--- config.mk ---
export PLATFORM = ihp-sg13g2
export DESIGN_NAME = audio_pwm_stream
export DESIGN_NICKNAME = d
export VERILOG_FILES = /design/src/rtl/audio_pwm_stream.sv
export SDC_FILE = /design/constraint.sdc
export NUM_CORES = 1
export LEC_CHECK = 0
export ABC_AREA = 1
export BUFFER_PORTS_ARGS = -buffer_cell sg13g2_buf_2
export CAP_MARGIN = 10
export CORE_MARGIN = 20
export CORE_UTILIZATION = 40
export DETAILED_ROUTE_END_ITERATION = 8
export GPL_TIMING_DRIVEN = 0
export HOLD_SLACK_MARGIN = 0.02
export PLACE_DENSITY = 0.68
export SETUP_SLACK_MARGIN = 0.15
export SLEW_MARGIN = 40
export SYNTH_ARGS = -nofsm -noshare
export SYNTH_HDL_FRONTEND = slang
export SYNTH_SLANG_ARGS = --single-unit
export TNS_END_PERCENT = 1
--- constraint.sdc ---
create_clock -name clk -period 1.2 [get_ports clk]
set_input_delay 0.3 -clock clk [delete_from_list [all_inputs] [get_ports clk]]
set_output_delay 0.3 -clock clk [all_outputs]
set_load 0.02 [all_outputs]
--- src/rtl/audio_pwm_stream.sv ---
// Mono PWM audio output stage: a small sample FIFO feeds one duty value per
// 2^WIDTH-clock frame; the last duty is held when the FIFO runs dry.
`timescale 1ns/1ps
module audio_pwm_stream #(
    parameter int WIDTH      = 8,
    parameter bit SIGNED_IN  = 1'b1,
    parameter int FIFO_DEPTH = 4
) (
    input  logic             clk,
    input  logic             reset_n,
    input  logic             enable,
    input  logic [WIDTH-1:0] in_data,
    input  logic             in_valid,
    output logic             in_ready,
    output logic             sample_tick,
    output logic             underrun,
    output logic             AUD_PWM,
    output logic             AUD_SD
);
    localparam int AW = $clog2(FIFO_DEPTH);
    localparam logic [WIDTH-1:0] CNT_LAST = '1;
    localparam logic [WIDTH-1:0] MIDSCALE = {1'b1, {(WIDTH-1){1'b0}}};

    logic [WIDTH-1:0] mem_q [FIFO_DEPTH];
    logic [WIDTH-1:0] mem_d [FIFO_DEPTH];
    logic [AW:0]      wr_ptr_q, wr_ptr_d;
    logic [AW:0]      rd_ptr_q, rd_ptr_d;
    logic [WIDTH-1:0] cnt_q, cnt_d;
    logic [WIDTH-1:0] duty_q, duty_d;
    logic             pwm_q, pwm_d;
    logic             sd_q, sd_d;

    logic             fifo_empty;
    logic             fifo_full;
    logic             push;
    logic             pop;
    logic [WIDTH-1:0] push_word;

    // Extra pointer bit separates the full and empty cases when indices match.
    assign fifo_empty  = (wr_ptr_q == rd_ptr_q);
    assign fifo_full   = (wr_ptr_q[AW] != rd_ptr_q[AW]) &&
                         (wr_ptr_q[AW-1:0] == rd_ptr_q[AW-1:0]);
    assign in_ready    = reset_n && enable && !fifo_full;
    assign sample_tick = enable && (cnt_q == CNT_LAST);
    assign underrun    = sample_tick && fifo_empty;
    assign push        = in_valid && in_ready;
    assign pop         = sample_tick && !fifo_empty;

    generate
        if (SIGNED_IN) begin : g_signed
            assign push_word = {~in_data[WIDTH-1], in_data[WIDTH-2:0]};
        end else begin : g_unsigned
            assign push_word = in_data;
        end
    endgenerate

    always_comb begin
        mem_d    = mem_q;
        wr_ptr_d = wr_ptr_q;
        rd_ptr_d = rd_ptr_q;
        cnt_d    = cnt_q;
        duty_d   = duty_q;
        pwm_d    = enable && (cnt_q < duty_q);
        sd_d     = enable;
        if (!enable) begin
            wr_ptr_d = '0;
            rd_ptr_d = '0;
            cnt_d    = '0;
            duty_d   = MIDSCALE;
        end else begin
            cnt_d = cnt_q + 1'b1;
            // Duty updates on the boundary edge so it governs the whole next frame.
            if (pop) begin
                duty_d   = mem_q[rd_ptr_q[AW-1:0]];
                rd_ptr_d = rd_ptr_q + 1'b1;
            end
            if (push) begin
                mem_d[wr_ptr_q[AW-1:0]] = push_word;
                wr_ptr_d = wr_ptr_q + 1'b1;
            end
        end
    end

    always_ff @(posedge clk or negedge reset_n) begin
        if (!reset_n) begin
            for (int i = 0; i < FIFO_DEPTH; i++) begin
                mem_q[i] <= '0;
            end
            wr_ptr_q <= '0;
            rd_ptr_q <= '0;
            cnt_q    <= '0;
            duty_q   <= MIDSCALE;
            pwm_q    <= 1'b0;
            sd_q     <= 1'b0;
        end else begin
            mem_q    <= mem_d;
            wr_ptr_q <= wr_ptr_d;
            rd_ptr_q <= rd_ptr_d;
            cnt_q    <= cnt_d;
            duty_q   <= duty_d;
            pwm_q    <= pwm_d;
            sd_q     <= sd_d;
        end
    end

    assign AUD_PWM = pwm_q;
    assign AUD_SD  = sd_q;

endmodule

# ---- Yosys cells after proc, flatten, opt, wreduce, memory -nomap -nowiden
# Index checks and enable logic that the tools add are counted.
dict set report word_totals {
  out_inout_bits 5
  inputBits 12
  regBits 56
}
dict set report op_classes {
  reduce_logical 12
  n_bitwise 3
  mux 13
  eq_ne 6
  n_addsub 3
  order_cmp 4
}
# cell n
set ops {}
lappend ops {{$mux W8} 6}
lappend ops {{$bwmux W32} 1}
lappend ops {{$bmux W8 S2} 1}
lappend ops {{$demux W8 S2} 1}
lappend ops {{$mux W3} 4}
lappend ops {{$logic_and A1 B1 Y1} 9}
lappend ops {{$add A8 B1 Y8 const B} 1}
lappend ops {{$eq A8 B8 Y1 const B} 1}
lappend ops {{$lt A8 B8 Y1} 1}
lappend ops {{$add A3 B1 Y3 const B} 2}
lappend ops {{$ge A3 B3 Y1 const B} 2}
lappend ops {{$not A2 Y3} 2}
lappend ops {{$ne A2 B1 Y1 const B} 2}
lappend ops {{$eq A3 B3 Y1} 1}
lappend ops {{$lt A3 B1 Y1 const B} 1}
lappend ops {{$eq A2 B2 Y1} 1}
lappend ops {{$logic_not A1 Y1} 2}
lappend ops {{$reduce_and A2 Y1} 1}
lappend ops {{$ne A1 B1 Y1} 1}
lappend ops {{$not A1 Y1} 1}

# ---- Longest topological paths before layout
# Gate-level depths: netlist (run 1).
dict set report depth {
  depth_word 7
  ltp_mapped 9
}

# ---- Worst setup path after synthesis (run 1)
# Ideal clock, no wire load.
dict set report synth_timing {
  path_type {register to output}
  startpoint {register wr_ptr_q[0]}
  endpoint {output port underrun}
  required_ps 900
  arrival_time_ps 917
  n_path_buf 2
  path_stages_with_launch 7
  setup_slack_ps -17
  cell_sequence {dfrbpq_1 > buf_8 > xor2_1 > nor2_2 > nand3b_1 > buf_1 > nor2_1}
}
dict set report synth_between {
  elab_chain_len 2
}
# item line
set synth_lines {}
lappend synth_lines {{start: declaration} 26} ;# logic [AW:0] wr_ptr_q, wr_ptr_d;
lappend synth_lines {{start signal: assignment} 97} ;# wr_ptr_q <= wr_ptr_d;
lappend synth_lines {{$eq A3 B3 Y1} 40} ;# assign fifo_empty = (wr_ptr_q == rd_ptr_q);
lappend synth_lines {{$logic_and A1 B1 Y1} 45} ;# assign underrun = sample_tick && fifo_empty;
lappend synth_lines {{end: declaration} 16} ;# output logic underrun,
# Every way passes these cells.

# ---- Final worst setup path (run 1)
# Same ends and word-level chain as after synthesis.

==> impl_metrics.yaml, run 1 <==
yosys:
  yosysSeqAreaShare_pct: 55.1
  syn-mean-instance-area_um2: 16.5
  synth_top_cells_by_area: "dfrbpq_1, o21ai_1, nand2_1"
  syn-num-nets: 313
  synth_seq_cells: 56
  synthesis.yosys.warnings: 1
  yosys.area_share.simple_pct: 22.1
  syn_area_um2: 4980
  netlist.area_leader.share_pct: 55.1
  synth_comb_area_leader: "simple AND/OR/NAND/NOR gates"
  synthDominantAreaCellType: "dfrbpq_1"
  post_synth_inst_count: 301
  synthXorXnorAreaFrac_pct: 1.46
  post_synth_num_cell_types: 26
  muxShareOfSynthArea_pct: 0
  synth_compound_area_share_pct: 13.2
final_layout:
  multi_input_comb_area_um2: 1850
  syn2layout_area_growth_pct: 17.9
  area.sequential_um2: 2760
  num-fill-cells: 697
  antenna-diode-count: 0
  commonest_cells_after_routing_fill_and_taps_aside: "nand2_1, o21ai_1, dfrbpq_1"
  num-nets-final: 381
  layout-drive-gt1-share_pct: 23.7
  layout.cells.most_common: "nand2_1"
  stdcell_count: 367
  finalCoreUtilization_pct: 49.8
clock_network:
  worst_setup_hold_path_clk_slew_ns: 0.05
  clock-sinks: 56
  insertion_delay_ns: 0.24
  cts_buffer_depth: 2
  clockRootBuffer: "buf_4"
  cts_inserted_buffers: 9
  tritoncts_clock_tree: "done"
  cts.htree.levels: 3
timing:
  finalCritPeriodShare_pct: 112
  report.final.hold_viol_count: 0
  slew_violations: 0
  final.setup.tns_ns: -1.52
  period_needed_ns: 1.34
  worst_slew_pin_slew_ns: 0.241
  drv_fanout: 0
  max_slew_margin_pct: 90.4
  worst_hold_slack_ns: 0.155
  maximum_clock_skew_at_final_layout_ns: 0.00635
  finalWorstSetupSlack_ns: -0.143
  max_freq_mhz: 744
  rsz_0062_raised_after_global_routing: "yes"
  setup_violations: 28
route:
  routedLengthmetal2_um: 5150
  metal3_length_um: 3960
  drc: 0
  route.top_layer_used: "Metal5"
  totalWireLength_um: 9360
  route.vias.total: 2268
  routed_wire_length_per_instance_um: 25.5
  tritonroute_pass_1_iters: 4
  viasPerCell: 6.18
  route.antenna.remaining_nets: 0
  starting_drc_count_in_detailed_routing: 98
  detailroute.wirelength.metal4_um: 248
placement:
  place.gp.congestion: 0.488
  dpl.hpwl_um: 6700
  buffer_ports.inserted: 16
  place_inst: 340
floorplanning:
  n_tap_cell: 0
  fp.coreArea_um2: 11800
  io_pins: 17
  chipWidth_um: 152
  start_util_pct: 42.2
  die_height_um: 152
  fp.dieArea_um2: 23000
  row_count: 28
global_routing:
  via_count_of_the_first_global_routing_pass: 2281
  grt-ovfl-total: 0
  grt_antenna_before_repair: 0
  grt_first_pass_wirelength_um: 14800
  grt_start_max_net_pins: 9
  track_usage_pct: 5.64
setup_path:
  timing.critical_path.arrival_ns: 1.04
  setup.worst_path.start_class: "flop"
  setup.worst_path.class: "reg -> out"
  timing.critical_path.required_ns: 0.90
  timing.critical_path.fanout_max: 5
  timing.critical_path.to_type: "primary output"
power_and_ir_drop:
  leakagePower_uw: 0.401
  cellPowerDensity_nw_per_um2: 646
  power.ir.vdd_worst_v: 0.00698
  post-layout-total-power_uw: 3790
outcome:
  violations_in_the_final_reports: "setup timing"
  outcome: "finished with violations"
min_path:
  min-delay-path-class: "in -> reg"
run:
  max-cap-violations: 0
-- kinds of logic (layout without fill, tap and decap cells) --
family | count (synthesis) | after routing
simple gates | 127 | 127
compound gates | 69 | 69
flops | 56 | 56
buf+inv | 44 | 110
xor+xnor | 5 | 5
-- through the flow --
stage / cell area (um2) / worst slack [ns]
after floorplan: 4990 / 0.0705
after global placement: 5130 / -0.586
after detailed placement: 5300 / -0.758
after CTS: 5820 / -0.191
after global routing: 5870 / -0.233
final: 5870 / -0.143
-- registers in the layout (all words and copies together), names as in the netlist --
| signal | count |
|---|---|
| mem_q | 32 |
| cnt_q | 8 |
| duty_q | 8 |
| rd_ptr_q | 3 |
| wr_ptr_q | 3 |
| AUD_PWM | 1 |
| AUD_SD | 1 |
-- layer usage --
layer | track usage [%] | vias to the layer above
Metal1 | - | 1185
Metal2 | 14.7 | 1039
Metal3 | 8.61 | 40
Metal4 | 0 | 4
Metal5 | 0 | -
-- cell usage after synthesis --
| master | count |
|---|---|
| nand2b_1 | 1 |
| inv_1 | 29 |
| a21oi_1 | 4 |
| a21oi_2 | 1 |
| xor2_1 | 3 |
| o21ai_1 | 50 |
| a22oi_1 | 13 |
| nand2_2 | 15 |
| nand2_1 | 53 |
| dfrbpq_1 | 56 |
| buf_2 | 1 |
| nor2_1 | 20 |
| nand4_1 | 10 |
| nand3b_1 | 2 |
| xnor2_1 | 2 |
| inv_2 | 1 |
| nor3_1 | 8 |
| buf_8 | 3 |
| nor2_2 | 2 |
| nand3_1 | 10 |
| nor3_2 | 3 |
| buf_4 | 7 |
| buf_1 | 2 |
| a21o_1 | 1 |
| buf_16 | 1 |
| nor2b_1 | 3 |
-- power by group --
part / total (uW) / switching [uW] / internal (uW)
Combinational: 334 / 186 / 148
Sequential: 2790 / 55.5 / 2740
Clock: 665 / 388 / 277
Total: 3790 / 630 / 3160
-- area by class of cell --
type / instances / area share [%]
clock buffer: 9 / 2.22
inverter: 30 / 2.87
buffer: 14 / 4.60
sequential: 56 / 46.9
multi-input combinational: 201 / 31.6
timing repair buffer: 57 / 11.8
-- critical path, cell delays in order, from the launching register on --
cell and delay [ns]:
dfrbpq_2 0.19, buf_8 0.07, xor2_1 0.10, nor2_2 0.06
nand3b_1 0.10, buf_2 0.11, nor2_2 0.07, buf_8 0.09
-- final timing paths --
path                                    startpoint                    end  slack, ns  cells past startpoint
hold / removal                              enable       AUD_SD$_DFF_PN0_       0.15                      1
hold reg to reg              duty_q[1]$_DFFE_PN0P_  duty_q[1]$_DFFE_PN0P_       0.29                      2
setup / recovery           wr_ptr_q[0]$_DFFE_PN0P_               underrun      -0.14                      7
min in group asynchronous                  reset_n  duty_q[0]$_DFFE_PN0P_       0.42                      3
setup reg to reg           rd_ptr_q[1]$_DFFE_PN0P_   mem_q[6]$_DFFE_PN0P_      -0.11                      9
max in group asynchronous                  reset_n  mem_q[19]$_DFFE_PN0P_       0.32                      4
-- what timing repair did --
item | in CTS | in global routing
setup buffers | 13 | 5
resized for setup | 44 | 5
pin swaps | 9 | 9
hold buffers | 0 | 0
endpoints found under the setup margin | 50 | 51
Note: power is estimated with default switching activity, not from simulation.
==> inputs of run 2 (changes only) <==
==> constraint.sdc (replaced) <==
create_clock -name clk -period 1.6 [get_ports clk]
set_input_delay 0.4 -clock clk [delete_from_list [all_inputs] [get_ports clk]]
set_output_delay 0.4 -clock clk [all_outputs]
set_load 0.02 [all_outputs]
==> impl_metrics.yaml, run 2 (synthesized netlist as in run 1, its figures left out) <==
route:
  routed_wire_length_per_instance_um: 24.7
  viasPerCell: 6.07
  routedLengthmetal2_um: 4720
  detailroute.wirelength.metal4_um: 318
  drc: 0
  tritonroute_pass_1_iters: 4
  metal3_length_um: 3840
  route.vias.total: 2180
  route.antenna.remaining_nets: 0
  totalWireLength_um: 8880
  starting_drc_count_in_detailed_routing: 112
timing:
  finalCritPeriodShare_pct: 97.7
  worst_slew_pin_slew_ns: 0.231
  report.final.hold_viol_count: 0
  rsz_0062_raised_after_global_routing: "yes"
  setup_violations: 0
  max_freq_mhz: 639
  worst_hold_slack_ns: 0.271
  finalWorstSetupSlack_ns: 0.0362
  drv_fanout: 0
  maximum_clock_skew_at_final_layout_ns: 0.00782
  period_needed_ns: 1.56
  slew_violations: 0
  max_slew_margin_pct: 90.8
final_layout:
  largest_register: "mem_q"
  num-fill-cells: 696
  largest_reg_flops: 32
  final_design_area_no_fill_um2: 5650
  syn2layout_area_growth_pct: 13.4
  finalCoreUtilization_pct: 47.9
  layout-drive-gt1-share_pct: 22.0
  biggestRegsByFlops: "mem_q (32), cnt_q (8), duty_q (8)"
  commonest_cells_after_routing_fill_and_taps_aside: "dfrbpq_1, nand2_1, o21ai_1"
  num-nets-final: 373
  area.sequential_um2: 2750
  multi_input_comb_area_um2: 1840
  antenna-diode-count: 0
setup_path:
  setup.worst_path.class: "reg -> out"
  setup.worst_path.start_class: "flop"
  timing.critical_path.required_ns: 1.20
  timing.critical_path.to_type: "primary output"
  r2r-start: "cnt_q[1]$_DFF_PN0_"
  timing.critical_path.fanout_max: 2
  r2r_slack_ns: 0.24
  reg2reg_to: "duty_q[6]$_DFFE_PN0P_"
  ff2ff_path_depth: 12
  timing.critical_path.arrival_ns: 1.16
run:
  max-cap-violations: 0
global_routing:
  via_count_of_the_first_global_routing_pass: 2323
  grt-ovfl-total: 0
  grt_first_pass_wirelength_um: 14400
  track_usage_pct: 5.42
  grt_antenna_before_repair: 0
  grt_start_max_net_pins: 9
clock_network:
  insertion_delay_ns: 0.23
  cts_buffer_depth: 2
  tritoncts_clock_tree: "done"
  clockRootBuffer: "buf_4"
  worst_setup_hold_path_clk_slew_ns: 0.05
  cts_inserted_buffers: 9
  cts.htree.levels: 3
  hold_buffers: 0
  clock-sinks: 56
outcome:
  outcome: "finished clean"
placement:
  placement.cell_area_um2: 5290
  dp_slack_ns: -0.286
  dpl.hpwl_um: 6660
  buffer_ports.inserted: 16
  place.gp.congestion: 0.485
power_and_ir_drop:
  leakagePower_uw: 0.412
  cellPowerDensity_nw_per_um2: 499
  power.ir.vdd_worst_v: 0.00839
min_path:
  hold_path.startpoint: "enable"
  hold_end: "AUD_SD$_DFF_PN0_"
  min-delay-path-class: "in -> reg"
  hold_path_depth: 1
floorplanning:
  io_pins: 17
  fp.dieArea_um2: 23000
  row_count: 28
  fp.coreArea_um2: 11800
  start_util_pct: 42.2
  chipWidth_um: 152
  die_height_um: 152
  n_tap_cell: 0
==> run 2: stage by stage <==
stage / setup TNS [ns] / cells / power (uW)
after global placement: -9.64 / 317 / 2310
after detailed placement: -6.64 / 340 / 2330
after global routing: -0.0520 / 359 / 2910
final: 0 / 359 / 2820
after CTS: 0 / 356 / 2820
after floorplan: 0 / 301 / 2240
==> run 2: area by class of cell <==
type,instances,area share (%)
sequential,56,48.8
multi-input combinational,201,32.6
timing repair buffer,49,9.03
buffer,14,4.31
inverter,30,2.92
clock buffer,9,2.31
==> run 2: repair_timing <==
action / in CTS / in global routing
setup endpoints to repair: 27 / 36
pin swaps: 5 / 4
gates cloned: 0 / 0
setup buffers: 7 / 3
gates resized for setup: 9 / 22
==> run 2: layer usage <==
metal | part of all wire, % | track usage [%] | vias to the layer above
Metal1 | - | - | 1165
Metal5 | 0 | 0 | -
Metal2 | 53 | 13.8 | 966
Metal4 | 3.6 | 0 | 0
Metal3 | 43 | 8.48 | 49
==> run 2: how the worst max path moves through the flow <==
stage / slack [ns] / start / end / cells past startpoint
6_report: 0.04 / wr_ptr_q[0]$_DFFE_PN0P_ / underrun / 8
5_1_grt: -0.05 / wr_ptr_q[0]$_DFFE_PN0P_ / underrun / 8
4_1_cts: 0.01 / wr_ptr_q[0]$_DFFE_PN0P_ / underrun / 8
3_5_place_dp: -0.29 / reset_n / mem_q[2]$_DFFE_PN0P_ / 10
3_3_place_gp: -0.29 / reset_n / mem_q[9]$_DFFE_PN0P_ / 7
2_1_floorplan: 0.20 / enable / underrun / 4
==> run 2: where the power goes <==
part	switching [uW]	internal, uW
combinational	130	105
clock	276	208
sequential	43.9	2050
==> run 2: worst max-delay path, cell delays in order, from the launching register on <==
cell and delay (ns):
dfrbpq_2 0.19, buf_8 0.07, xor2_1 0.10, nor2_2 0.08, nand3b_1 0.14, buf_2 0.12, buf_8 0.08, nor2_2 0.07
buf_8 0.09
==> inputs of run 3 (changes only) <==
--- a/config.mk
+++ b/config.mk
@@ -9,11 +9,11 @@
 export BUFFER_PORTS_ARGS = -buffer_cell sg13g2_buf_2
 export CAP_MARGIN = 10
 export CORE_MARGIN = 20
-export CORE_UTILIZATION = 40
+export CORE_UTILIZATION = 55
 export DETAILED_ROUTE_END_ITERATION = 8
 export GPL_TIMING_DRIVEN = 0
 export HOLD_SLACK_MARGIN = 0.02
-export PLACE_DENSITY = 0.68
+export PLACE_DENSITY = 0.86
 export SETUP_SLACK_MARGIN = 0.15
 export SLEW_MARGIN = 40
 export SYNTH_ARGS = -nofsm -noshare
==> impl_metrics.yaml, run 3 (synthesized netlist as in run 1, its figures left out) <==
final_layout:
  commonest_cells_after_routing_fill_and_taps_aside: "dfrbpq_1, o21ai_1, nand2_1"
  largest_reg_flops: 32
  largest_register: "mem_q"
  num-fill-cells: 415
  final_design_area_no_fill_um2: 5880
  stdcell_count: 384
  syn2layout_area_growth_pct: 18.0
  antenna-diode-count: 0
  layout-drive-gt1-share_pct: 23.2
  num-nets-final: 398
  biggestRegsByFlops: "mem_q (32), cnt_q (8), duty_q (8)"
timing:
  max_slew_margin_pct: 90.1
  finalCritPeriodShare_pct: 101
  rsz_0062_raised_after_global_routing: "yes"
  worst_slew_pin_slew_ns: 0.249
  report.final.hold_viol_count: 0
  maximum_clock_skew_at_final_layout_ns: 0.00441
  max_freq_mhz: 620
  slew_violations: 0
  finalWorstSetupSlack_ns: -0.0128
  setup_violations: 3
  period_needed_ns: 1.61
  final.setup.tns_ns: -0.0258
  drv_fanout: 0
setup_path:
  ff2ff_path_depth: 17
  timing.critical_path.required_ns: 1.20
  end_point_of_the_critical_path: "sample_tick"
  setup.worst_path.class: "reg -> out"
  crit_start: "cnt_q[2]$_DFF_PN0_"
  timing.critical_path.arrival_ns: 1.21
  r2r_slack_ns: 0
  timing.critical_path.fanout_max: 3
  r2r-start: "cnt_q[2]$_DFF_PN0_"
  timing.critical_path.to_type: "primary output"
  setup.worst_path.start_class: "flop"
  reg2reg_to: "cnt_q[5]$_DFF_PN0_"
placement:
  buffer_ports.inserted: 16
  place.gp.congestion: 0.473
  dpl.hpwl_um: 6610
  placement.cell_area_um2: 5280
  dp_slack_ns: -0.324
  place_inst: 339
floorplanning:
  die_height_um: 135
  io_pins: 17
  chipWidth_um: 135
  row_count: 24
  fp.dieArea_um2: 18300
  n_tap_cell: 0
  fp.coreArea_um2: 8580
  start_util_pct: 58.0
clock_network:
  cts_buffer_depth: 2
  worst_setup_hold_path_clk_slew_ns: 0.05
  clockRootBuffer: "buf_4"
  clock-sinks: 56
  cts_inserted_buffers: 9
  tritoncts_clock_tree: "done"
  insertion_delay_ns: 0.24
  cts.htree.levels: 3
route:
  route.vias.total: 2428
  route.antenna.remaining_nets: 0
  tritonroute_pass_1_iters: 4
  drc: 0
  starting_drc_count_in_detailed_routing: 167
  totalWireLength_um: 9810
  routed_wire_length_per_instance_um: 25.6
  viasPerCell: 6.32
global_routing:
  grt-ovfl-total: 0
  grt-busiest-layer: "Metal2"
  track_usage_pct: 7.59
  gr_util_metal3_pct: 10.8
  grt_antenna_before_repair: 0
  via_count_of_the_first_global_routing_pass: 2392
  grt_first_pass_wirelength_um: 15200
  use_metal2_pct: 20.7
  grt_start_max_net_pins: 9
  globalRoutemetal4Util_pct: 0.210
power_and_ir_drop:
  leakagePower_uw: 0.205
  cellPowerDensity_nw_per_um2: 482
  power.ir.vdd_worst_v: 0.00357
outcome:
  outcome: "finished with violations"
  violations_in_the_final_reports: "setup timing"
min_path:
  hold_path_depth: 1
  min-delay-path-class: "in -> reg"
run:
  max-cap-violations: 0
==> run 3: cell type report <==
cell class | count | area, um2 | share of cell area, %
multi-input combinational | 201 | 1850 | 31.6
clock buffer | 9 | 131 | 2.22
inverter | 30 | 165 | 2.81
buffer | 14 | 243 | 4.14
timing repair buffer | 74 | 729 | 12.4
sequential | 56 | 2750 | 46.9
==> run 3: worst min-delay path by stage <==
stage | slack (ns) | from | end
6_report | 0.26 | enable | AUD_SD$_DFF_PN0_
2_1_floorplan | 0.27 | mem_q[7]$_DFFE_PN0P_ | mem_q[7]$_DFFE_PN0P_
3_3_place_gp | 0.28 | mem_q[7]$_DFFE_PN0P_ | mem_q[7]$_DFFE_PN0P_
5_1_grt | 0.22 | enable | AUD_SD$_DFF_PN0_
4_1_cts | 0.24 | enable | AUD_SD$_DFF_PN0_
3_5_place_dp | 0.28 | mem_q[7]$_DFFE_PN0P_ | mem_q[7]$_DFFE_PN0P_
==> run 3: where the power goes <==
| group | switching, uW | internal [uW] |
|---|---|---|
| Sequential | 42.6 | 2050 |
| Clock | 275 | 207 |
| Combinational | 141 | 111 |
==> run 3: stage by stage <==
step	hold slack (ns)	util, %	total power, uW
global placement	0.277	59.7	2310
detailed placement	0.279	61.6	2330
global route	0.221	68.5	2930
floorplan	0.265	-	2240
finish	0.256	68.5	2830
CTS	0.244	66.3	2820
==> run 3: worst max-delay path: stages (launching register included) <==
cell      delay (ns)
dfrbpq_2        0.20
nand3_1         0.12
nor3_2          0.12
buf_1           0.10
nand4_1         0.21
nor2_1          0.11
buf_2           0.12
==> run 3: routing by layer <==
metal / part of all wire (%) / vias up / wire length [um]
Metal5: 0 / - / 0
Metal4: 7.3 / 0 / 715
Metal3: 40 / 108 / 3960
Metal2: 52 / 1105 / 5140
Metal1: - / 1215 / -
==> run 3: timing repair <==
item                                    4_1_cts  5_1_grt
endpoints found under the setup margin       29       40
cloned                                        0        0
setup buffers                                30        6
hold buffers                                  0        0
gates resized for setup                      15       29
pin swaps                                     7        9
